File: src/rtl/ttt_pkg.sv
// Shared encodings and win-line table for the tic-tac-toe controller.
package ttt_pkg;

    typedef enum logic [1:0] {
        EMPTY  = 2'b00,
        MARK_X = 2'b01,
        MARK_O = 2'b10
    } cell_t;

    typedef enum logic [1:0] {
        ST_PLAY  = 2'b00,
        ST_CHECK = 2'b01,
        ST_WIN   = 2'b10,
        ST_DRAW  = 2'b11
    } game_state_t;

    localparam logic [3:0] KEY_NEW      = 4'd10;
    localparam logic [3:0] KEY_CELL_MIN = 4'd1;
    localparam logic [3:0] KEY_CELL_MAX = 4'd9;

    // Bit c of a mask is cell c (row-major, cell 0 top-left).
    localparam logic [7:0][8:0] WIN_LINES = {
        9'b000_000_111, 9'b000_111_000, 9'b111_000_000,
        9'b001_001_001, 9'b010_010_010, 9'b100_100_100,
        9'b100_010_001, 9'b001_010_100
    };

    function automatic logic [8:0] complete_lines(input logic [8:0] own);
        logic [8:0] acc;
        acc = '0;
        for (int l = 0; l < 8; l++)
            if ((own & WIN_LINES[l]) == WIN_LINES[l])
                acc = acc | WIN_LINES[l];
        return acc;
    endfunction

endpackage

File: src/rtl/ttt_key_event.sv
// Synchronizes the scanner flags and turns each physical key press into one event,
// using a release lockout longer than a full scan so row cycling cannot retrigger.
module ttt_key_event #(
    parameter int SYNC_STAGES    = 2,
    parameter int RELEASE_CYCLES = 25000000,
    parameter int CW             = 25
) (
    input  logic       i_clk,
    input  logic       i_rst,
    input  logic       i_key_ready_n,
    input  logic [3:0] i_key_code,
    output logic       o_evt,
    output logic [3:0] o_evt_key
);

    localparam logic [CW-1:0] REL = CW'(RELEASE_CYCLES);

    logic [SYNC_STAGES-1:0]      r_rdy_sync;
    logic [SYNC_STAGES-1:0][3:0] r_key_sync;
    logic                        r_rdy_prev;
    logic [CW-1:0]               r_cnt;
    logic                        w_rdy;
    logic                        w_armed;

    assign w_rdy     = r_rdy_sync[SYNC_STAGES-1];
    assign w_armed   = (r_cnt == REL);
    assign o_evt     = !w_rdy && r_rdy_prev && w_armed;
    assign o_evt_key = r_key_sync[SYNC_STAGES-1];

    always_ff @(posedge i_clk) begin
        if (i_rst) begin
            r_rdy_sync <= '1;
            r_key_sync <= '0;
            r_rdy_prev <= 1'b1;
            r_cnt      <= REL;
        end else begin
            r_rdy_sync[0] <= i_key_ready_n;
            r_key_sync[0] <= i_key_code;
            for (int s = 1; s < SYNC_STAGES; s++) begin
                r_rdy_sync[s] <= r_rdy_sync[s-1];
                r_key_sync[s] <= r_key_sync[s-1];
            end
            r_rdy_prev <= w_rdy;
            // Disarmed: count consecutive released cycles, saturating at REL.
            if (o_evt)
                r_cnt <= '0;
            else if (!w_armed)
                r_cnt <= w_rdy ? r_cnt + 1'b1 : '0;
        end
    end

endmodule

File: src/rtl/ttt_game_ctrl.sv
// Tic-tac-toe controller: holds the board, alternates players, and resolves
// win/draw one cycle after each accepted move.
module ttt_game_ctrl
    import ttt_pkg::*;
#(
    parameter int SYNC_STAGES    = 2,
    parameter int RELEASE_CYCLES = 25000000,
    parameter int CW             = 25
) (
    input  logic        i_clk,
    input  logic        i_rst,
    input  logic        i_key_ready_n,
    input  logic [3:0]  i_key_code,
    output logic [17:0] o_board,
    output logic        o_turn,
    output logic [1:0]  o_game_state,
    output logic [1:0]  o_winner,
    output logic [8:0]  o_win_line,
    output logic        o_move_pulse,
    output logic        o_illegal_pulse
);

    logic        w_evt;
    logic [3:0]  w_evt_key;

    game_state_t r_state, w_state_nxt;
    logic [17:0] r_board, w_board_nxt;
    logic        r_turn, w_turn_nxt;
    logic [1:0]  r_winner, w_winner_nxt;
    logic [8:0]  r_win_line, w_line_nxt;
    logic [3:0]  r_move_cnt, w_cnt_nxt;
    logic        r_move_pulse, w_move_nxt;
    logic        r_illegal_pulse, w_illegal_nxt;

    cell_t       w_mark;
    logic        w_is_cell;
    logic [8:0]  w_sel;
    logic [8:0]  w_occ;
    logic [8:0]  w_own;
    logic [8:0]  w_hits;

    ttt_key_event #(
        .SYNC_STAGES    (SYNC_STAGES),
        .RELEASE_CYCLES (RELEASE_CYCLES),
        .CW             (CW)
    ) u_key_event (
        .i_clk         (i_clk),
        .i_rst         (i_rst),
        .i_key_ready_n (i_key_ready_n),
        .i_key_code    (i_key_code),
        .o_evt         (w_evt),
        .o_evt_key     (w_evt_key)
    );

    assign w_mark    = r_turn ? MARK_O : MARK_X;
    assign w_is_cell = (w_evt_key >= KEY_CELL_MIN) && (w_evt_key <= KEY_CELL_MAX);

    always_comb begin
        w_sel = '0;
        w_occ = '0;
        w_own = '0;
        for (int c = 0; c < 9; c++) begin
            w_sel[c] = (w_evt_key == 4'(c) + KEY_CELL_MIN);
            w_occ[c] = (r_board[2*c +: 2] != EMPTY);
            w_own[c] = (r_board[2*c +: 2] == w_mark);
        end
    end

    // The mover's mark is still r_turn during CHECK, so only its lines matter.
    assign w_hits = complete_lines(w_own);

    always_comb begin
        w_state_nxt   = r_state;
        w_board_nxt   = r_board;
        w_turn_nxt    = r_turn;
        w_winner_nxt  = r_winner;
        w_line_nxt    = r_win_line;
        w_cnt_nxt     = r_move_cnt;
        w_move_nxt    = 1'b0;
        w_illegal_nxt = 1'b0;
        case (r_state)
            ST_PLAY: begin
                if (w_evt && w_evt_key == KEY_NEW) begin
                    w_board_nxt = '0;
                    w_turn_nxt  = 1'b0;
                    w_cnt_nxt   = '0;
                end else if (w_evt && w_is_cell) begin
                    if (|(w_sel & w_occ)) begin
                        w_illegal_nxt = 1'b1;
                    end else begin
                        for (int c = 0; c < 9; c++)
                            if (w_sel[c])
                                w_board_nxt[2*c +: 2] = w_mark;
                        w_move_nxt  = 1'b1;
                        w_cnt_nxt   = r_move_cnt + 4'd1;
                        w_state_nxt = ST_CHECK;
                    end
                end
            end
            ST_CHECK: begin
                if (|w_hits) begin
                    w_state_nxt  = ST_WIN;
                    w_winner_nxt = w_mark;
                    w_line_nxt   = w_hits;
                end else if (r_move_cnt == 4'd9) begin
                    w_state_nxt = ST_DRAW;
                end else begin
                    w_turn_nxt  = ~r_turn;
                    w_state_nxt = ST_PLAY;
                end
            end
            ST_WIN, ST_DRAW: begin
                if (w_evt && w_evt_key == KEY_NEW) begin
                    w_board_nxt  = '0;
                    w_turn_nxt   = 1'b0;
                    w_winner_nxt = '0;
                    w_line_nxt   = '0;
                    w_cnt_nxt    = '0;
                    w_state_nxt  = ST_PLAY;
                end
            end
        endcase
    end

    always_ff @(posedge i_clk) begin
        if (i_rst) begin
            r_state         <= ST_PLAY;
            r_board         <= '0;
            r_turn          <= 1'b0;
            r_winner        <= '0;
            r_win_line      <= '0;
            r_move_cnt      <= '0;
            r_move_pulse    <= 1'b0;
            r_illegal_pulse <= 1'b0;
        end else begin
            r_state         <= w_state_nxt;
            r_board         <= w_board_nxt;
            r_turn          <= w_turn_nxt;
            r_winner        <= w_winner_nxt;
            r_win_line      <= w_line_nxt;
            r_move_cnt      <= w_cnt_nxt;
            r_move_pulse    <= w_move_nxt;
            r_illegal_pulse <= w_illegal_nxt;
        end
    end

    assign o_board         = r_board;
    assign o_turn          = r_turn;
    assign o_game_state    = r_state;
    assign o_winner        = r_winner;
    assign o_win_line      = r_win_line;
    assign o_move_pulse    = r_move_pulse;
    assign o_illegal_pulse = r_illegal_pulse;

endmodule

File: config.mk
export PLATFORM = asap7
export DESIGN_NAME = ttt_game_ctrl
export DESIGN_NICKNAME = d
export VERILOG_FILES = /design/src/rtl/ttt_pkg.sv /design/src/rtl/ttt_key_event.sv /design/src/rtl/ttt_game_ctrl.sv
export SDC_FILE = /design/constraint.sdc
export NUM_CORES = 1
export LEC_CHECK = 0
export BUFFER_PORTS_ARGS = -buffer_cell BUFx3_ASAP7_75t_R
export CAP_MARGIN = 20
export CORE_MARGIN = 0.75
export CORE_UTILIZATION = 55
export CORNER = BC
export CTS_CLUSTER_SIZE = 20
export DETAILED_ROUTE_END_ITERATION = 6
export PLACE_DENSITY = 0.81
export SETUP_SLACK_MARGIN = 5.0
export SLEW_MARGIN = 20
export SYNTH_ARGS = -nofsm -noshare
export SYNTH_HDL_FRONTEND = slang
export SYNTH_HIERARCHICAL = 1
export SYNTH_MINIMUM_KEEP_SIZE = 0
export SYNTH_SLANG_ARGS = --single-unit
File: constraint.sdc
# times in ps, capacitances in fF
create_clock -name i_clk -period 450 [get_ports i_clk]
set_input_delay 67.5 -clock i_clk [delete_from_list [all_inputs] [get_ports i_clk]]
set_output_delay 67.5 -clock i_clk [all_outputs]
set_load 1 [all_outputs]
File: asap7_excerpts/config.mk
# Some lines of asap7/config.mk
# A value set with ?= is a default, which the design's own settings replace.
export DONT_USE_CELLS          = *x1p*_ASAP7* *xp*_ASAP7*
export DONT_USE_CELLS          += SDF* ICG*
export IO_PLACER_H             ?= M4
export IO_PLACER_V             ?= M5
export PLACE_DENSITY ?= 0.60
export MIN_ROUTING_LAYER       ?= M2
export MIN_CLK_ROUTING_LAYER   ?= M4
export MAX_ROUTING_LAYER       ?= M7
File: asap7_excerpts/tech.lef
# Some lines of asap7/lef/asap7_tech_1x_201209.lef
LAYER M1
  TYPE ROUTING ;
  DIRECTION VERTICAL ;
  PITCH 0.036 ;
  WIDTH 0.018 ;
END M1
LAYER M2
  TYPE ROUTING ;
  DIRECTION HORIZONTAL ;
  WIDTH 0.018 ;
  PITCH 0.045 0.036 ;
END M2
LAYER M3
  TYPE ROUTING ;
  DIRECTION VERTICAL ;
  PITCH 0.036 ;
  WIDTH 0.018 ;
END M3
LAYER M4
  TYPE ROUTING ;
  DIRECTION HORIZONTAL ;
  PITCH 0.048 ;
  WIDTH 0.024 ;
END M4
LAYER M5
  TYPE ROUTING ;
  DIRECTION VERTICAL ;
  PITCH 0.048 ;
  WIDTH 0.024 ;
END M5
LAYER M6
  TYPE ROUTING ;
  DIRECTION HORIZONTAL ;
  PITCH 0.064 ;
  WIDTH 0.032 ;
END M6
LAYER M7
  TYPE ROUTING ;
  DIRECTION VERTICAL ;
  PITCH 0.064 ;
  WIDTH 0.032 ;
  TYPE ROUTING ;
  DIRECTION VERTICAL ;
END M7
# Some lines of asap7/lef/asap7sc7p5t_28_R_1x_220121a.lef
SITE asap7sc7p5t
  CLASS CORE ;
  SIZE 0.054 BY 0.270 ;
END asap7sc7p5t
File: asap7_excerpts/setRC.tcl
# Some lines of asap7/setRC.tcl
# Resistance in kohm and capacitance in fF, per um of wire. Final timing uses extracted values instead.
set_layer_rc -layer M2 -resistance 4.62311E-02 -capacitance 1.84542E-01
set_layer_rc -layer M3 -resistance 3.63251E-02 -capacitance 1.53955E-01
set_layer_rc -layer M4 -resistance 2.03083E-02 -capacitance 1.89434E-01
set_layer_rc -layer M5 -resistance 1.93005E-02 -capacitance 1.71593E-01
set_layer_rc -layer M6 -resistance 1.18619E-02 -capacitance 1.76146E-01
set_layer_rc -layer M7 -resistance 1.25311E-02 -capacitance 1.47030E-01
set_wire_rc -signal -resistance 3.23151E-02 -capacitance 1.73323E-01
set_wire_rc -clock -resistance 5.13971E-02 -capacitance 1.44549E-01
File: asap7_excerpts/cells.lib
/* An excerpt, not the whole library; the values are those that the flow read. It holds, for a
   selection of cell families, the type with the most total area after synthesis of run 1. Some
   cells of the worst setup path after layout of run 1 are included. Some of that path's arcs have
   their delay table, with only the index points near the path's slews and loads. All files have the
   units and conditions of the first. Other cells, attributes and tables are omitted. */
/* asap7/lib/NLDM/asap7sc7p5t_AO_RVT_FF_nldm_211120.lib.gz */
library (asap7sc7p5t_AO_RVT_FF_nldm_211120) {
  delay_model : table_lookup;
  capacitive_load_unit (1,ff);
  leakage_power_unit : "1pW";
  time_unit : "1ps";
  voltage_unit : "1V";
  input_threshold_pct_fall : 50;
  input_threshold_pct_rise : 50;
  nom_temperature : 0;
  nom_voltage : 0.77;
  output_threshold_pct_fall : 50;
  output_threshold_pct_rise : 50;
  slew_lower_threshold_pct_fall : 10;
  slew_lower_threshold_pct_rise : 10;
  slew_upper_threshold_pct_fall : 90;
  slew_upper_threshold_pct_rise : 90;
  operating_conditions (PVT_0P77V_0C) {
    process : 1;
    temperature : 0;
    voltage : 0.77;
  }
  lu_table_template (delay_template_7x7_x1) {
    variable_1 : input_net_transition;
    variable_2 : total_output_net_capacitance;
  }
  cell (AOI211x1_ASAP7_75t_R) {
    area : 0.17496;
    leakage_power () {
      value : 49.4074;
    }
    pin (Y) {
      direction : output;
      function : "(!A1 * !B * !C) + (!A2 * !B * !C)";
      timing () {
        related_pin : "A2";
        timing_sense : negative_unate;
        timing_type : combinational;
        cell_rise (delay_template_7x7_x1) {
          index_1 ("20, 40");
          index_2 ("0.72, 1.44");
          values ( \
            "11.7207, 14.8588", \
            "13.521, 17.0448" \
          );
        }
      }
    }
    pin (A1) {
      direction : input;
      capacitance : 0.91577;
      rise_capacitance : 0.9071;
      fall_capacitance : 0.91577;
    }
    pin (A2) {
      direction : input;
      capacitance : 0.997;
      rise_capacitance : 0.981187;
      fall_capacitance : 0.997;
    }
    pin (B) {
      direction : input;
      capacitance : 0.975073;
      rise_capacitance : 0.958762;
      fall_capacitance : 0.975073;
    }
    pin (C) {
      direction : input;
      capacitance : 1.05968;
      rise_capacitance : 1.05968;
      fall_capacitance : 1.05803;
    }
  }
}
/* asap7/lib/NLDM/asap7sc7p5t_INVBUF_RVT_FF_nldm_220122.lib.gz */
library (asap7sc7p5t_INVBUF_RVT_FF_nldm_211120) {
  lu_table_template (delay_template_7x7_x1) {
    variable_1 : input_net_transition;
    variable_2 : total_output_net_capacitance;
  }
  cell (INVx1_ASAP7_75t_R) {
    area : 0.04374;
    pin (Y) {
      direction : output;
      function : "!A";
      timing () {
        related_pin : "A";
        timing_sense : negative_unate;
        timing_type : combinational;
        cell_fall (delay_template_7x7_x1) {
          index_1 ("5, 10, 20");
          index_2 ("0.72, 1.44");
          values ( \
            "4.69356, 6.37879", \
            "5.91043, 7.93671", \
            "7.4414, 10.1602" \
          );
        }
      }
    }
    pin (A) {
      direction : input;
      capacitance : 0.683716;
      rise_capacitance : 0.683678;
      fall_capacitance : 0.683716;
    }
  }
}
/* asap7/lib/NLDM/asap7sc7p5t_SIMPLE_RVT_FF_nldm_211120.lib.gz */
library (asap7sc7p5t_SIMPLE_RVT_FF_nldm_250407) {
  lu_table_template (delay_template_7x7) {
    variable_1 : input_net_transition;
    variable_2 : total_output_net_capacitance;
  }
  cell (AND2x2_ASAP7_75t_R) {
    area : 0.08748;
    pin (Y) {
      direction : output;
      function : "(A * B)";
      timing () {
        related_pin : "B";
        timing_sense : positive_unate;
        timing_type : combinational;
        cell_fall (delay_template_7x7) {
          index_1 ("10, 20, 40");
          index_2 ("2.88, 5.76");
          values ( \
            "17.8149, 21.6388", \
            "20.9977, 24.8384", \
            "25.9486, 29.8863" \
          );
        }
      }
    }
    pin (A) {
      direction : input;
      capacitance : 0.565527;
      rise_capacitance : 0.565527;
      fall_capacitance : 0.554236;
    }
    pin (B) {
      direction : input;
      capacitance : 0.577011;
      rise_capacitance : 0.576139;
      fall_capacitance : 0.577011;
    }
  }
  cell (AND3x1_ASAP7_75t_R) {
    area : 0.08748;
    cell_leakage_power : 64.4823;
    leakage_power () {
      value : 64.4823;
    }
    pin (Y) {
      direction : output;
      function : "(A * B * C)";
    }
    pin (A) {
      direction : input;
      capacitance : 0.653322;
      rise_capacitance : 0.652422;
      fall_capacitance : 0.653322;
    }
    pin (B) {
      direction : input;
      capacitance : 0.612447;
      rise_capacitance : 0.612447;
      fall_capacitance : 0.601276;
    }
    pin (C) {
      direction : input;
      capacitance : 0.645417;
      rise_capacitance : 0.645417;
      fall_capacitance : 0.633478;
    }
  }
  cell (NAND2x1_ASAP7_75t_R) {
    area : 0.08748;
    cell_leakage_power : 73.0228;
    leakage_power () {
      value : 73.0228;
    }
    pin (Y) {
      direction : output;
      function : "(!A) + (!B)";
      timing () {
        related_pin : "B";
        timing_sense : negative_unate;
        timing_type : combinational;
        cell_rise (delay_template_7x7) {
          index_1 ("5, 10, 20");
          index_2 ("5.76, 11.52");
          values ( \
            "19.9626, 35.14", \
            "21.6295, 36.8554", \
            "25.0184, 40.2995" \
          );
        }
      }
    }
    pin (A) {
      direction : input;
      capacitance : 1.07898;
      rise_capacitance : 1.07898;
      fall_capacitance : 1.04531;
    }
    pin (B) {
      direction : input;
      capacitance : 1.08055;
      rise_capacitance : 1.07894;
      fall_capacitance : 1.08055;
    }
  }
  cell (NOR2x1_ASAP7_75t_R) {
    area : 0.08748;
    pin (Y) {
      direction : output;
      function : "(!A * !B)";
      timing () {
        related_pin : "B";
        timing_sense : negative_unate;
        timing_type : combinational;
        cell_rise (delay_template_7x7) {
          index_1 ("20, 40");
          index_2 ("0.72, 1.44, 2.88");
          values ( \
            "9.11875, 11.9025, 16.3684", \
            "11.4874, 15.1058, 20.9371" \
          );
        }
      }
    }
    pin (A) {
      direction : input;
      capacitance : 1.08944;
      rise_capacitance : 1.05275;
      fall_capacitance : 1.08944;
    }
    pin (B) {
      direction : input;
      capacitance : 1.10419;
      rise_capacitance : 1.10419;
      fall_capacitance : 1.10223;
    }
  }
  cell (OR5x1_ASAP7_75t_R) {
    area : 0.11664;
    pin (Y) {
      direction : output;
      function : "(A) + (B) + (C) + (D) + (E)";
      timing () {
        related_pin : "E";
        timing_sense : positive_unate;
        timing_type : combinational;
        cell_fall (delay_template_7x7) {
          index_1 ("5, 10");
          index_2 ("5.76, 11.52");
          values ( \
            "48.3359, 63.0679", \
            "49.1681, 63.9006" \
          );
        }
      }
    }
    pin (A) {
      direction : input;
      capacitance : 0.56734;
      rise_capacitance : 0.56734;
      fall_capacitance : 0.565436;
    }
    pin (B) {
      direction : input;
      capacitance : 0.522478;
      rise_capacitance : 0.511084;
      fall_capacitance : 0.522478;
    }
    pin (C) {
      direction : input;
      capacitance : 0.520474;
      rise_capacitance : 0.508527;
      fall_capacitance : 0.520474;
    }
    pin (D) {
      direction : input;
      capacitance : 0.52088;
      rise_capacitance : 0.508005;
      fall_capacitance : 0.52088;
    }
    pin (E) {
      direction : input;
      capacitance : 0.561649;
      rise_capacitance : 0.547954;
      fall_capacitance : 0.561649;
    }
  }
}
/* asap7/lib/NLDM/asap7sc7p5t_SEQ_RVT_FF_nldm_220123.lib */
library (asap7sc7p5t_SEQ_RVT_FF_nldm_220123) {
  lu_table_template (delay_template_7x7) {
    variable_1 : input_net_transition;
    variable_2 : total_output_net_capacitance;
  }
  cell (DFFHQNx1_ASAP7_75t_R) {
    area : 0.2916;
    leakage_power () {
      value : 150.698;
    }
    pin (QN) {
      direction : output;
      function : "IQN";
      timing () {
        related_pin : "CLK";
        timing_sense : non_unate;
        timing_type : rising_edge;
        cell_fall (delay_template_7x7) {
          index_1 ("20, 40");
          index_2 ("5.76, 11.52");
          values ( \
            "54.6668, 69.46", \
            "58.5865, 73.3693" \
          );
        }
      }
    }
    pin (CLK) {
      direction : input;
      capacitance : 0.52201;
      rise_capacitance : 0.517449;
      fall_capacitance : 0.52201;
    }
    pin (D) {
      direction : input;
      capacitance : 0.62135;
      rise_capacitance : 0.62135;
      fall_capacitance : 0.619256;
    }
    ff (IQN,IQNN) {
      clocked_on : "CLK";
      next_state : "!D";
    }
  }
}
# Yosys cells after proc, flatten, opt, wreduce, memory -nomap -nowiden

Index checks and enable logic that the tools add are counted.

Add/sub/neg operators: 2
$lt $le $gt $ge: 2
Equal/unequal tests: 52
Muxes and demuxes: 49
Bitwise logic cells: 4
Reductions and logical operators: 37

Operator list:

| operator              | count |
|---|---|
| $mux 25               | 3 |
| $mux 18               | 4 |
| $mux 9                | 5 |
| $reduce_and 5->1      | 9 |
| $pmux 18 s2           | 1 |
| $mux 2                | 17 |
| $ne 3x3->1 const B    | 11 |
| $add 25x1->25 const B | 1 |
| $eq 25x25->1 const B  | 1 |
| $eq 3x3->1 const B    | 8 |
| $reduce_bool 2->1     | 11 |
| $eq 2x2->1            | 9 |
| $pmux 9 s2            | 1 |
| $reduce_or 9->1       | 2 |
| $eq 4x3->1 const B    | 4 |
| $eq 4x4->1 const B    | 4 |
| $mux 4                | 4 |
| $ne 2x2->1 const B    | 8 |
| $mux 7                | 2 |
| $and 9x9->9           | 1 |
| $eq 4x2->1 const B    | 2 |
| $mux 8                | 1 |
| $pmux 4 s2            | 1 |
| $reduce_and 4->1      | 2 |
| other kinds (21)      | 34 |

Bits in registers: 74
Bits of input ports: 7
Logic and storage cells: 168

# Depth between registers and ports, before layout

Gate-level depths: netlist of run 1.

Word-level depth: 14
Mapped depth: 15
Mapped depth without buffers: 12

# Hierarchy

Netlist of run 1, hierarchy kept.

Modules (own cells, without submodules):

| module        | times used | cells each | area each (um2) | seq. area each (um2) |
|---|---|---|---|---|
| ttt_game_ctrl | 1          | 285        | 35.808          | 11.081 |
| ttt_key_event | 1          | 181        | 24.494          | 10.498 |

# Worst setup path before layout of run 1

OpenSTA, ideal clock, no wires.

Path type: reg2reg
Start point: register u_key_event.r_cnt[1]
End point: register r_board[10], in the netlist o_board[10]
Data arrival time: 319.3 ps
Required time: 437.2 ps
Path slack: 118.0 ps
Stages on the path, launching flop included: 15
Clock period less this slack: 332.0 ps
Path through: DFFHQNx1 > AND4x1 > AND5x1 > AND3x1 > BUFx2 > NAND2x1 > INVx1 > INVx1 > OR5x1 > BUFx4 > AND2x2 > NAND2x1 > BUFx3 > OA211x2 > AOI211x1

Word-level cells in the longest chain between the ends: 5
Elaborated cells on any way between the ends: 11
Those cells by class: 5 x eq/ne; 2 x mux; 4 x reduce/logical

RTL lines:

| item                                                                    | line                                                           | RTL |
|---|---|---|
| from (decl)                                                             | ttt_key_event.sv:21                                            | `logic [CW-1:0] r_cnt;` |
| from (signal assigned)                                                  | ttt_key_event.sv:48                                            | `r_cnt <= w_rdy ? r_cnt + 1'b1 : '0;` |
| $eq 25x25->1 *                                                          | ttt_key_event.sv:26                                            | `assign w_armed = (r_cnt == REL);` |
| $logic_and 1x1->1 *                                                     | ttt_key_event.sv:27                                            | `assign o_evt = !w_rdy && r_rdy_prev && w_armed;` |
| via w_evt                                                               | ttt_game_ctrl.sv:23                                            | `logic w_evt;` |
| $logic_and 1x1->1, on equally long branches                             | ttt_game_ctrl.sv:83, ttt_game_ctrl.sv:113, ttt_game_ctrl.sv:87 |  |
| $ne 3x3->1 (no source line) (tied with other cells)                     | n/a                                                            |  |
| $reduce_and 5->1 (no source line) / $pmux 18 s2 (equally long branches) | n/a                                                            |  |
| to (signal assigned)                                                    | ttt_game_ctrl.sv:137                                           | `r_board <= w_board_nxt;` |
| to (decl)                                                               | ttt_game_ctrl.sv:27                                            | `logic [17:0] r_board, w_board_nxt;` |

Mark *: on every way through the listed nets, which the timed path passes. The rest lies on a longest branch.
A chain may end at the register's enable or synchronous reset.

# Final worst setup path of run 1

Start point: register u_key_event.r_cnt[11]
End point: register r_board[13], in the netlist o_board[13]

Same word-level chain as after synthesis.

# Cells and area after synthesis of run 1, for the excerpt's cell types

Cells by type:

| library cell                  | count | area of all instances (um2) |
|---|---|---|
| DFFHQNx1                      | 74    | 21.578 |
| AOI211x1                      | 21    | 3.674 |
| NAND2x1                       | 37    | 3.237 |
| AND3x1                        | 32    | 2.799 |
| INVx1                         | 62    | 2.712 |
| AND2x2                        | 16    | 1.400 |
| NOR2x1                        | 14    | 1.225 |
| OR5x1                         | 8     | 0.933 |
| types not in the excerpt (35) | 202   | 22.745 |
| total                         | 466   | 60.303 |

# Slew, load and delay along the final worst setup path of run 1

With extracted wires. A load is pins plus wire; the timer also models wire resistance, so a delay can differ from the table's value at that load.

Path type: reg2reg
Clock arrival at the launching flip-flop: 47.5 ps

Arc by arc:

| library cell | arc     | edges      | input wire delay (ps) | input slew (ps) | load capacitance (fF) | cell delay (ps) | output arrival (ps) |
|---|---|---|---|---|---|---|---|
| DFFHQNx1     | CLK->QN | rise->fall | 0.0                   | 28.4            | 7.59                  | 60.8            | 108.3 |
| OR4x1        | A->Y    | fall->fall | 0.4                   | 48.7            | 5.19                  | 45.7            | 154.5 |
| NOR2x1       | B->Y    | fall->rise | 0.7                   | 34.1            | 0.71                  | 10.8            | 165.9 |
| AND3x1       | C->Y    | rise->rise | 0.0                   | 13.6            | 6.83                  | 35.8            | 201.8 |
| NAND2x1      | A->Y    | rise->fall | 0.5                   | 45.7            | 1.38                  | 11.4            | 213.7 |
| INVx1        | A->Y    | fall->rise | 0.1                   | 13.8            | 0.71                  | 7.4             | 221.2 |
| INVx1        | A->Y    | rise->fall | 0.1                   | 8.4             | 1.44                  | 7.4             | 228.6 |
| OR5x1        | E->Y    | fall->fall | 0.1                   | 9.5             | 6.00                  | 49.1            | 277.8 |
| AND2x2       | B->Y    | fall->fall | 1.3                   | 39.8            | 5.58                  | 29.4            | 308.6 |
| NAND2x1      | B->Y    | fall->rise | 0.3                   | 18.4            | 9.11                  | 32.1            | 341.0 |
| OR2x4        | A->Y    | rise->rise | 1.9                   | 63.9            | 2.72                  | 33.8            | 376.7 |
| NAND2x1      | B->Y    | rise->fall | 0.3                   | 11.4            | 2.26                  | 10.0            | 387.0 |
| AOI211x1     | A2->Y   | fall->rise | 0.3                   | 21.8            | 0.72                  | 11.9            | 399.1 |

Data arrival time: 399.2 ps
Required time: 486.2 ps
Path slack: 87.0 ps

==> flow_results.xml, run 1 <==
<?xml version="1.0" encoding="UTF-8"?>
<metrics>
  <group name="run_status">
    <metric name="outcome" unit="">finished, final reports clean</metric>
  </group>
  <group name="final_layout">
    <metric name="drive_gt1_frac" unit="">0.280</metric>
    <metric name="mostFrequentLayoutCells" unit="">DFFHQNx1_ASAP7_75t_R, INVx1_ASAP7_75t_R, BUFx3_ASAP7_75t_R</metric>
    <metric name="finish.cell_count_without_fillers" unit="">573</metric>
    <metric name="area_growth_syn_to_layout" unit="%">9.04</metric>
    <metric name="finish.net_count" unit="">499</metric>
    <metric name="layout_commonest_cell" unit="">DFFHQNx1_ASAP7_75t_R</metric>
    <metric name="postLayoutCoreUtil" unit="">0.615</metric>
    <metric name="antenna_cells_inserted" unit="">0</metric>
  </group>
  <group name="clocking">
    <metric name="path_clk_slew" unit="ps">29</metric>
    <metric name="cts-htree-levels" unit="">3</metric>
    <metric name="ctsHoldBuffers" unit="">0</metric>
    <metric name="cts.root.buffer_cell" unit="">BUFx2_ASAP7_75t_R</metric>
    <metric name="max_buffers_root_to_sink" unit="">2</metric>
    <metric name="cts_made_buffers" unit="">9</metric>
    <metric name="clk_latency" unit="ps">48</metric>
    <metric name="cts_post_setup_buffers_inserted" unit="">0</metric>
    <metric name="tritoncts_num_sinks" unit="">74</metric>
    <metric name="cts_tree" unit="">built</metric>
    <metric name="cts-resized-gates" unit="">0</metric>
  </group>
  <group name="logic_synthesis">
    <metric name="yosys-top-cells-area" unit="">DFFHQNx1_ASAP7_75t_R, AOI211x1_ASAP7_75t_R, NAND2x1_ASAP7_75t_R</metric>
    <metric name="synth_ff_type" unit="">DFFHQNx1_ASAP7_75t_R</metric>
    <metric name="synth_top_cell_area_share" unit="">0.358</metric>
    <metric name="ys_ff_latch" unit="">74</metric>
    <metric name="number_of_cells_produced_by_synthesis" unit="">466</metric>
    <metric name="synth.largest_area_cell" unit="">DFFHQNx1_ASAP7_75t_R</metric>
    <metric name="yosysSeqAreaShare" unit="">0.358</metric>
    <metric name="synth-warning-count" unit="">33</metric>
    <metric name="synth.net_count" unit="">473</metric>
    <metric name="synth_area" unit="um2">60.3</metric>
    <metric name="synth.avg_cell_area" unit="um2">0.129</metric>
    <metric name="distinct_cells_synth" unit="">43</metric>
    <metric name="async_reset_ff_frac" unit="">0</metric>
  </group>
  <group name="route">
    <metric name="wl_per_cell" unit="um">1.89</metric>
    <metric name="firstDrtPassIters" unit="">4</metric>
    <metric name="final_routed_wirelength_across_all_metal_layers" unit="um">1080</metric>
    <metric name="initialDrtViolationCount" unit="">90</metric>
    <metric name="routed-via-count" unit="">4390</metric>
    <metric name="vias_per_cell" unit="">7.66</metric>
    <metric name="drt_drc_violations_left" unit="">0</metric>
    <metric name="antenna_violating_nets_post_route" unit="">0</metric>
  </group>
  <group name="critical_path">
    <metric name="critPathLaunchType" unit="">register</metric>
    <metric name="cp_max_stage_delay" unit="ps">61</metric>
    <metric name="timing.critical_path.required" unit="ps">486</metric>
    <metric name="cp_data_arrival_time" unit="ps">399</metric>
    <metric name="critPathMaxFanout" unit="">11</metric>
    <metric name="worst-setup-path-type" unit="">register to register</metric>
    <metric name="critical-path-slowest-cell" unit="">DFFHQNx1_ASAP7_75t_R</metric>
    <metric name="timing.critical_path.to_type" unit="">register</metric>
    <metric name="crit_chain" unit="">OR4x1 &gt; NOR2x1 &gt; AND3x1 &gt; NAND2x1 &gt; INVx1 &gt; INVx1 &gt; OR5x1 &gt; AND2x2 &gt; NAND2x1 &gt; OR2x4 &gt; NAND2x1 &gt; AOI211x1</metric>
    <metric name="cp_common_cell" unit="">NAND2x1_ASAP7_75t_R</metric>
  </group>
  <group name="sta">
    <metric name="setup-tns-final" unit="ps">0</metric>
    <metric name="finalSetupViolCount" unit="">0</metric>
    <metric name="post-route-period-util" unit="">0.807</metric>
    <metric name="final.min_clock_period" unit="ps">363</metric>
    <metric name="achievable-frequency" unit="MHz">2760</metric>
    <metric name="rsz0062_at_grt" unit="">false</metric>
    <metric name="relSlewSlack" unit="">0.671</metric>
    <metric name="worst_hold_slack" unit="ps">27.0</metric>
    <metric name="tightest_slew" unit="ps">105</metric>
    <metric name="drv_slew" unit="">0</metric>
    <metric name="hold_viol_final" unit="">0</metric>
    <metric name="layout_setup_ws" unit="ps">87.0</metric>
    <metric name="skew" unit="ps">4.27</metric>
  </group>
  <group name="power">
    <metric name="power.density" unit="mW/mm2">10700</metric>
    <metric name="largest_vdd_supply_drop" unit="V">0.00384</metric>
    <metric name="static-leakage-power" unit="nW">41.4</metric>
  </group>
  <group name="run">
    <metric name="maxCapViolCount" unit="">0</metric>
  </group>
  <group name="floorplan">
    <metric name="boundaryPins" unit="">41</metric>
    <metric name="die_width" unit="um">12.0</metric>
    <metric name="die_area" unit="um2">143</metric>
    <metric name="die_height" unit="um">12.0</metric>
    <metric name="floorplan.initialDensity" unit="">0.564</metric>
    <metric name="std_cell_rows" unit="">38</metric>
    <metric name="core_area" unit="um2">107</metric>
  </group>
  <group name="min_path">
    <metric name="timing.hold.worst.class" unit="">primary input to register</metric>
  </group>
  <group name="placement">
    <metric name="portBuffers" unit="">40</metric>
    <metric name="hpwl" unit="um">798</metric>
    <metric name="place.gp.congestion" unit="">0.539</metric>
    <metric name="dpl_worst_slack" unit="ps">90.1</metric>
    <metric name="dpl.cell_count" unit="">557</metric>
  </group>
  <group name="global_route">
    <metric name="grt_pass1_vias" unit="">3979</metric>
    <metric name="grt_max_degree" unit="">35</metric>
    <metric name="gr-usage-all-layers" unit="">0.0927</metric>
    <metric name="grt_first_pass_wirelength" unit="um">1800</metric>
    <metric name="global_route.overflow_total" unit="">0</metric>
  </group>
</metrics>
-- critical path: cells and delay by family (launching register included) --
kind	cells	cell delay, ps
compound gates	1	12
buf+inv	2	15
simple gates	9	258
flops	1	61
-- final cells by class --
type | count | area, um2
clock buffers | 13 | 2.00
clock inverters | 3 | 0.248
fillers | 548 | 41.2
inverters | 64 | 2.83
multi-input cells | 301 | 33.2
flip-flops and latches | 74 | 21.6
well taps | 76 | 2.22
repair buffers | 42 | 3.67
-- metrics by stage --
step	power [mW]	instance area, um2
detailed placement	0.497	63.5
global placement	0.495	63.5
global route	0.722	65.8
floorplan	0.492	60.3
finish	0.702	65.8
CTS	0.704	65.8
-- state kept, by name, summed over array words and instances, names as in the netlist, 2 cells and up --
signal and flops:
u_key_event/r_cnt 25, o_board 18, o_win_line 9, r_move_cnt 4, u_key_event/o_evt_key 4, u_key_event/r_key_sync 4
o_game_state 2, o_winner 2, u_key_event/r_rdy_sync 2
-- layer usage --
layer | track usage | routed length, um
M3 | 0.180 | 528
M6 | 0 | 0
M2 | 0.223 | 441
M5 | 0.0263 | 21
M4 | 0.0221 | 90
M7 | 0 | 0
-- power by group --
group / internal (mW) / total, mW / switching [mW] / leakage (nW)
Clock: 0.120 / 0.215 / 0.0945 / 1.94
Sequential: 0.288 / 0.321 / 0.0325 / 11.7
Combinational: 0.0829 / 0.167 / 0.0837 / 27.8
Total: 0.491 / 0.702 / 0.211 / 41.4
-- synth_stat cells, types with 8 or more instances --
| library cell | count |
|---|---|
| AND2x2_ASAP7_75t_R | 16 |
| BUFx6f_ASAP7_75t_R | 9 |
| NAND2x1_ASAP7_75t_R | 37 |
| OR4x1_ASAP7_75t_R | 12 |
| AND3x1_ASAP7_75t_R | 32 |
| AO22x1_ASAP7_75t_R | 13 |
| DFFHQNx1_ASAP7_75t_R | 74 |
| BUFx2_ASAP7_75t_R | 15 |
| AOI211x1_ASAP7_75t_R | 21 |
| OR3x1_ASAP7_75t_R | 16 |
| OA211x2_ASAP7_75t_R | 14 |
| OR2x2_ASAP7_75t_R | 10 |
| NOR2x1_ASAP7_75t_R | 14 |
| AO32x1_ASAP7_75t_R | 11 |
| OAI21x1_ASAP7_75t_R | 14 |
| AO21x1_ASAP7_75t_R | 17 |
| OA21x2_ASAP7_75t_R | 10 |
| OR5x1_ASAP7_75t_R | 8 |
| INVx1_ASAP7_75t_R | 62 |
-- final timing paths --
| check | to | start | cells past startpoint | slack (ps) |
|---|---|---|---|---|
| setup / recovery | o_board[13] | u_key_event/r_cnt[11] | 12 | 87 |
| setup reg to reg | o_board[13] | u_key_event/r_cnt[11] | 12 | 87 |
| hold / removal | u_key_event/r_key_sync[2] | i_key_code[2] | 2 | 27 |
| hold reg to reg | u_key_event/r_rdy_sync[1] | u_key_event/r_rdy_sync[0] | 1 | 33 |
-- cells by family after synthesis --
logic type	after synthesis	synth area share
compound gates	122	0.261
xor+xnor	6	0.0160
buf+inv	91	0.0914
flops	74	0.358
simple gates	173	0.274
Power figures use the tool's default switching activity.
==> run 2, diff against run 1 <==
- CORE_UTILIZATION: 55 -> 54
- PLACE_DENSITY: 0.81 -> 0.83
- clock period: 450 -> 310 ps (I/O delays scaled with it)
==> flow_results.xml, run 2 (synthesis gave the netlist of run 1 again) <==
<?xml version="1.0" encoding="UTF-8"?>
<metrics>
  <group name="sta">
    <metric name="post-route-period-util" unit="">0.930</metric>
    <metric name="achievable-frequency" unit="MHz">3470</metric>
    <metric name="drv_slew" unit="">0</metric>
    <metric name="hold_viol_final" unit="">0</metric>
    <metric name="worst_hold_slack" unit="ps">6.99</metric>
    <metric name="relSlewSlack" unit="">0.755</metric>
    <metric name="tightest_slew" unit="ps">78.3</metric>
    <metric name="final.min_clock_period" unit="ps">288</metric>
    <metric name="rsz0062_at_grt" unit="">false</metric>
    <metric name="finalSetupViolCount" unit="">0</metric>
    <metric name="setup-tns-final" unit="ps">0</metric>
    <metric name="skew" unit="ps">4.18</metric>
  </group>
  <group name="final_layout">
    <metric name="layout_commonest_cell" unit="">DFFHQNx1_ASAP7_75t_R</metric>
    <metric name="nFillCells" unit="">550</metric>
    <metric name="drive_gt1_frac" unit="">0.312</metric>
    <metric name="antenna_cells_inserted" unit="">0</metric>
    <metric name="largest-register" unit="">u_key_event/r_cnt</metric>
    <metric name="mostFrequentLayoutCells" unit="">DFFHQNx1_ASAP7_75t_R, INVx1_ASAP7_75t_R, BUFx3_ASAP7_75t_R</metric>
    <metric name="area_growth_syn_to_layout" unit="%">10.9</metric>
    <metric name="finish.net_count" unit="">518</metric>
    <metric name="largest_register_ffs" unit="">25</metric>
  </group>
  <group name="critical_path">
    <metric name="crit_start" unit="">u_key_event/r_cnt[22]</metric>
    <metric name="timing.critical_path.buf_inv" unit="">4</metric>
    <metric name="crit_family" unit="">simple AND/OR/NAND/NOR gates</metric>
    <metric name="reg2reg_slack" unit="ps">22</metric>
    <metric name="critPathLaunchType" unit="">register</metric>
    <metric name="critical-path-slowest-cell" unit="">DFFHQNx1_ASAP7_75t_R</metric>
    <metric name="crit_chain" unit="">OR5x1 &gt; NOR2x1 &gt; AND3x1 &gt; NAND2x1 &gt; INVx1 &gt; INVx1 &gt; OR5x1 &gt; BUFx3 &gt; OAI22x1 &gt; BUFx6f &gt; OAI21x1 &gt; AOI211x1</metric>
    <metric name="critPathMaxFanout" unit="">33</metric>
    <metric name="crit-reg2reg-launch" unit="">u_key_event/r_cnt[22]</metric>
    <metric name="cp_data_arrival_time" unit="ps">322</metric>
    <metric name="timing.critical_path.required" unit="ps">344</metric>
    <metric name="cp_max_stage_delay" unit="ps">47</metric>
    <metric name="worst-setup-path-type" unit="">register to register</metric>
    <metric name="timing.critical_path.to_type" unit="">register</metric>
  </group>
  <group name="global_route">
    <metric name="global_route.overflow_total" unit="">0</metric>
    <metric name="grt_pass1_vias" unit="">3949</metric>
    <metric name="grt_first_pass_wirelength" unit="um">1770</metric>
    <metric name="gr-usage-all-layers" unit="">0.0898</metric>
    <metric name="grt_max_degree" unit="">34</metric>
  </group>
  <group name="power">
    <metric name="static-leakage-power" unit="nW">43.4</metric>
    <metric name="p_int" unit="mW">0.637</metric>
    <metric name="post-layout-total-power" unit="mW">0.940</metric>
    <metric name="comb_power_share" unit="">0.301</metric>
    <metric name="pwr-share-seq" unit="">0.477</metric>
    <metric name="largest_vdd_supply_drop" unit="V">0.00550</metric>
    <metric name="pwr-share-clk" unit="">0.222</metric>
    <metric name="switching_power" unit="mW">0.303</metric>
    <metric name="power_switching_share" unit="">0.323</metric>
    <metric name="power.density" unit="mW/mm2">14100</metric>
  </group>
  <group name="clocking">
    <metric name="path_clk_slew" unit="ps">27</metric>
    <metric name="cts_tree" unit="">built</metric>
    <metric name="clk_latency" unit="ps">48</metric>
    <metric name="cts_made_buffers" unit="">9</metric>
    <metric name="max_buffers_root_to_sink" unit="">2</metric>
    <metric name="ctsHoldBuffers" unit="">0</metric>
    <metric name="tritoncts_num_sinks" unit="">74</metric>
    <metric name="cts_post_setup_buffers_inserted" unit="">0</metric>
    <metric name="cts-resized-gates" unit="">0</metric>
    <metric name="cts-htree-levels" unit="">3</metric>
    <metric name="cts.root.buffer_cell" unit="">BUFx2_ASAP7_75t_R</metric>
  </group>
  <group name="run">
    <metric name="maxCapViolCount" unit="">0</metric>
  </group>
  <group name="route">
    <metric name="routed-via-count" unit="">4394</metric>
    <metric name="antenna_violating_nets_post_route" unit="">0</metric>
    <metric name="final_routed_wirelength_across_all_metal_layers" unit="um">1070</metric>
    <metric name="firstDrtPassIters" unit="">4</metric>
    <metric name="initialDrtViolationCount" unit="">119</metric>
    <metric name="vias_per_cell" unit="">7.42</metric>
    <metric name="wl_per_cell" unit="um">1.80</metric>
    <metric name="drt_drc_violations_left" unit="">0</metric>
  </group>
  <group name="floorplan">
    <metric name="die_height" unit="um">12.1</metric>
    <metric name="die_area" unit="um2">146</metric>
    <metric name="std_cell_rows" unit="">38</metric>
    <metric name="die_width" unit="um">12.1</metric>
    <metric name="floorplan.initialDensity" unit="">0.558</metric>
    <metric name="core_area" unit="um2">108</metric>
    <metric name="boundaryPins" unit="">41</metric>
  </group>
  <group name="placement">
    <metric name="place.gp.congestion" unit="">0.604</metric>
    <metric name="hpwl" unit="um">815</metric>
    <metric name="portBuffers" unit="">40</metric>
  </group>
  <group name="min_path">
    <metric name="worst_hold_startpoint" unit="">i_key_code[0]</metric>
    <metric name="timing.hold.worst.class" unit="">primary input to register</metric>
  </group>
  <group name="run_status">
    <metric name="outcome" unit="">finished, final reports clean</metric>
  </group>
</metrics>
run 2: final timing paths:
check                                                 end  depth (start not counted)
worst min register to register  u_key_event/r_rdy_sync[1]                          1
worst max-delay path                          o_board[11]                         12
worst min-delay path            u_key_event/r_key_sync[0]                          2
worst max register to register                o_board[11]                         12
run 2: area by class of cell:
type	instances	area, um2	share of cell area
tap	76	2.22	0.0331
inverter	64	2.83	0.0423
clock buffer	12	1.08	0.0161
sequential	74	21.6	0.323
multi-input combinational	301	33.5	0.500
clock inverter	4	0.292	0.00436
timing repair buffer	61	5.39	0.0807
run 2: stage by stage:
step	utilization	instance area, um2	worst slack (ps)	instances
after floorplan	-	60.7	5.77	466
after CTS	0.619	66.9	23.6	592
after detailed placement	0.606	65.5	22.3	576
after global placement	0.606	65.5	25.8	576
after global routing	0.619	66.9	9.42	592
final	0.619	66.9	21.7	592
run 2: metal layers:
metal,GRT usage,wire (um),up-vias
M3,0.173,509,211
M4,0.0253,84,33
M6,0,0,0
M2,0.217,450,2398
M7,0,0,-
M5,0.0234,23,0
M1,-,-,1752
run 2: power by group through the flow:
stage	sequential (mW)	clock, mW	combinational [mW]
after global placement	0.463	0	0.279
after CTS	0.449	0.210	0.283
after floorplan	0.467	0	0.252
final	0.449	0.209	0.283
after global routing	0.451	0.221	0.294
after detailed placement	0.463	0	0.283
run 2: worst reg2reg max path: stages (launching register included):
cell and delay (ps):
DFFHQNx1_ASAP7_75t_R 47, OR5x1_ASAP7_75t_R 43, NOR2x1_ASAP7_75t_R 11, AND3x1_ASAP7_75t_R 23, NAND2x1_ASAP7_75t_R 9, INVx1_ASAP7_75t_R 7, INVx1_ASAP7_75t_R 7, OR5x1_ASAP7_75t_R 37
BUFx3_ASAP7_75t_R 20, OAI22x1_ASAP7_75t_R 11, BUFx6f_ASAP7_75t_R 26, OAI21x1_ASAP7_75t_R 23, AOI211x1_ASAP7_75t_R 12
==> run 3, diff against run 2 <==
--- a/config.mk
+++ b/config.mk
@@ -9,6 +9,4 @@
 export CAP_MARGIN = 20
-export CORE_MARGIN = 0.75
 export CORE_UTILIZATION = 54
 export CORNER = BC
-export CTS_CLUSTER_SIZE = 20
 export DETAILED_ROUTE_END_ITERATION = 6
--- a/constraint.sdc
+++ b/constraint.sdc
@@ -4,2 +4,2 @@
 set_output_delay 46.5 -clock i_clk [all_outputs]
-set_load 1 [all_outputs]
+set_load 0.5 [all_outputs]
==> flow_results.xml, run 3 (synthesis gave the netlist of run 1 again) <==
<?xml version="1.0" encoding="UTF-8"?>
<metrics>
  <group name="run_status">
    <metric name="outcome" unit="">finished, final reports clean</metric>
  </group>
  <group name="critical_path">
    <metric name="reg2reg_slack" unit="ps">15</metric>
    <metric name="reg2regPathDepth" unit="">12</metric>
    <metric name="worst-setup-path-type" unit="">register to register</metric>
    <metric name="critPathLaunchType" unit="">register</metric>
    <metric name="timing.critical_path.required" unit="ps">346</metric>
    <metric name="critPathMaxFanout" unit="">33</metric>
    <metric name="timing.critical_path.to_type" unit="">register</metric>
    <metric name="critical_path.reg2reg.endpoint" unit="">o_board[15]</metric>
    <metric name="cp_data_arrival_time" unit="ps">331</metric>
    <metric name="crit-reg2reg-launch" unit="">u_key_event/r_cnt[21]</metric>
  </group>
  <group name="final_layout">
    <metric name="area_growth_syn_to_layout" unit="%">11.8</metric>
    <metric name="drive_gt1_frac" unit="">0.316</metric>
    <metric name="finish.cell_count_without_fillers" unit="">595</metric>
    <metric name="antenna_cells_inserted" unit="">0</metric>
    <metric name="largest-register" unit="">u_key_event/r_cnt</metric>
    <metric name="mostFrequentLayoutCells" unit="">DFFHQNx1_ASAP7_75t_R, BUFx3_ASAP7_75t_R, INVx1_ASAP7_75t_R</metric>
    <metric name="postLayoutCoreUtil" unit="">0.624</metric>
    <metric name="layout_commonest_cell" unit="">DFFHQNx1_ASAP7_75t_R</metric>
    <metric name="postLayoutCellArea" unit="um2">67.4</metric>
    <metric name="finish.net_count" unit="">521</metric>
    <metric name="largest_register_ffs" unit="">25</metric>
  </group>
  <group name="min_path">
    <metric name="timing.hold.worst.class" unit="">primary input to register</metric>
    <metric name="worstHoldPathCells" unit="">2</metric>
    <metric name="hold_end" unit="">u_key_event/r_key_sync[3]</metric>
    <metric name="worst_hold_startpoint" unit="">i_key_code[3]</metric>
  </group>
  <group name="placement">
    <metric name="portBuffers" unit="">40</metric>
    <metric name="place.gp.congestion" unit="">0.603</metric>
    <metric name="dpl_cell_area" unit="um2">65.8</metric>
    <metric name="dpl_worst_slack" unit="ps">20.0</metric>
    <metric name="hpwl" unit="um">823</metric>
    <metric name="dpl.cell_count" unit="">579</metric>
  </group>
  <group name="clocking">
    <metric name="cts_post_setup_buffers_inserted" unit="">0</metric>
    <metric name="tritoncts_num_sinks" unit="">74</metric>
    <metric name="path_clk_slew" unit="ps">28</metric>
    <metric name="cts_tree" unit="">built</metric>
    <metric name="ctsHoldBuffers" unit="">0</metric>
    <metric name="cts-resized-gates" unit="">0</metric>
    <metric name="cts.root.buffer_cell" unit="">BUFx2_ASAP7_75t_R</metric>
    <metric name="clk_latency" unit="ps">49</metric>
    <metric name="cts_made_buffers" unit="">9</metric>
    <metric name="max_buffers_root_to_sink" unit="">2</metric>
    <metric name="cts-htree-levels" unit="">3</metric>
  </group>
  <group name="power">
    <metric name="power.density" unit="mW/mm2">14800</metric>
    <metric name="post-layout-total-power" unit="mW">0.995</metric>
    <metric name="static-leakage-power" unit="nW">44.0</metric>
    <metric name="largest_vdd_supply_drop" unit="V">0.00560</metric>
  </group>
  <group name="global_route">
    <metric name="grt_first_pass_wirelength" unit="um">1840</metric>
    <metric name="grt_pass1_vias" unit="">4021</metric>
    <metric name="global_route.usage.m2" unit="">0.212</metric>
    <metric name="fraction_of_m3_tracks_used_by_global_routing" unit="">0.160</metric>
    <metric name="gr-usage-all-layers" unit="">0.0863</metric>
    <metric name="m4_usage_in_global_routing" unit="">0.0247</metric>
    <metric name="global_route.overflow_total" unit="">0</metric>
    <metric name="layer_carrying_the_most_global_route_usage" unit="">M2</metric>
    <metric name="grt_max_degree" unit="">34</metric>
  </group>
  <group name="sta">
    <metric name="post-route-period-util" unit="">0.952</metric>
    <metric name="layout_setup_ws" unit="ps">15.0</metric>
    <metric name="tightest_slew" unit="ps">80.2</metric>
    <metric name="achievable-frequency" unit="MHz">3390</metric>
    <metric name="final.min_clock_period" unit="ps">295</metric>
    <metric name="hold_viol_final" unit="">0</metric>
    <metric name="finalSetupViolCount" unit="">0</metric>
    <metric name="skew" unit="ps">4.38</metric>
    <metric name="rsz0062_at_grt" unit="">false</metric>
    <metric name="relSlewSlack" unit="">0.750</metric>
    <metric name="worst_hold_slack" unit="ps">5.87</metric>
    <metric name="drv_slew" unit="">0</metric>
    <metric name="setup-tns-final" unit="ps">0</metric>
  </group>
  <group name="floorplan">
    <metric name="die_height" unit="um">12.6</metric>
    <metric name="die_area" unit="um2">158</metric>
    <metric name="boundaryPins" unit="">41</metric>
    <metric name="die_width" unit="um">12.6</metric>
    <metric name="core_area" unit="um2">108</metric>
    <metric name="std_cell_rows" unit="">38</metric>
    <metric name="floorplan.initialDensity" unit="">0.558</metric>
  </group>
  <group name="route">
    <metric name="routed-via-count" unit="">4407</metric>
    <metric name="final_routed_wirelength_across_all_metal_layers" unit="um">1090</metric>
    <metric name="initialDrtViolationCount" unit="">114</metric>
    <metric name="vias_per_cell" unit="">7.41</metric>
    <metric name="drt_drc_violations_left" unit="">0</metric>
    <metric name="wl_per_cell" unit="um">1.84</metric>
    <metric name="antenna_violating_nets_post_route" unit="">0</metric>
    <metric name="firstDrtPassIters" unit="">4</metric>
  </group>
  <group name="run">
    <metric name="maxCapViolCount" unit="">0</metric>
  </group>
</metrics>
## run 3: cell type report
class / instances / area (um2)
clock buffer: 13 / 1.36
fill: 552 / 40.6
tap: 76 / 2.22
clock inverter: 3 / 0.335
inverter: 64 / 2.83
sequential: 74 / 21.6
multi-input combinational: 301 / 33.5
timing repair buffer: 64 / 5.66
## run 3: per-layer routing
metal  wire, um  share of wire  vias to the layer above
M7            0              0                        -
M6            0              0                        0
M5           27          0.025                        0
M4           97          0.089                       35
M3          515           0.47                      242
M2          453           0.41                     2372
M1            -              -                     1758
## run 3: power by group
group	switching [mW]	leakage (nW)	internal, mW
registers	0.0288	11.7	0.419
clock network	0.141	1.30	0.107
logic	0.149	31.0	0.150
total	0.319	44.0	0.676
## run 3: worst max-delay path by stage
stage / depth (start not counted) / slack (ps) / end / start
after floorplan: 15 / 6 / o_board[10] / u_key_event/r_cnt[11]
after global placement: 12 / 25 / o_board[12] / u_key_event/r_cnt[8]
after detailed placement: 12 / 20 / o_board[4] / u_key_event/r_cnt[21]
after CTS: 12 / 20 / o_board[4] / u_key_event/r_cnt[21]
after global routing: 12 / 8 / o_board[7] / u_key_event/r_cnt[21]
final: 12 / 15 / o_board[15] / u_key_event/r_cnt[21]
## run 3: worst max-delay path, stage by stage, from the launching register on
cell                  delay, ps
DFFHQNx1_ASAP7_75t_R         47
OR5x1_ASAP7_75t_R            42
NOR2x1_ASAP7_75t_R           10
AND3x1_ASAP7_75t_R           22
NAND2x1_ASAP7_75t_R           9
INVx1_ASAP7_75t_R             7
INVx1_ASAP7_75t_R             7
OR5x1_ASAP7_75t_R            37
BUFx3_ASAP7_75t_R            20
OAI22x1_ASAP7_75t_R          12
BUFx6f_ASAP7_75t_R           22
OAI21x1_ASAP7_75t_R          19
AOI211x1_ASAP7_75t_R         13
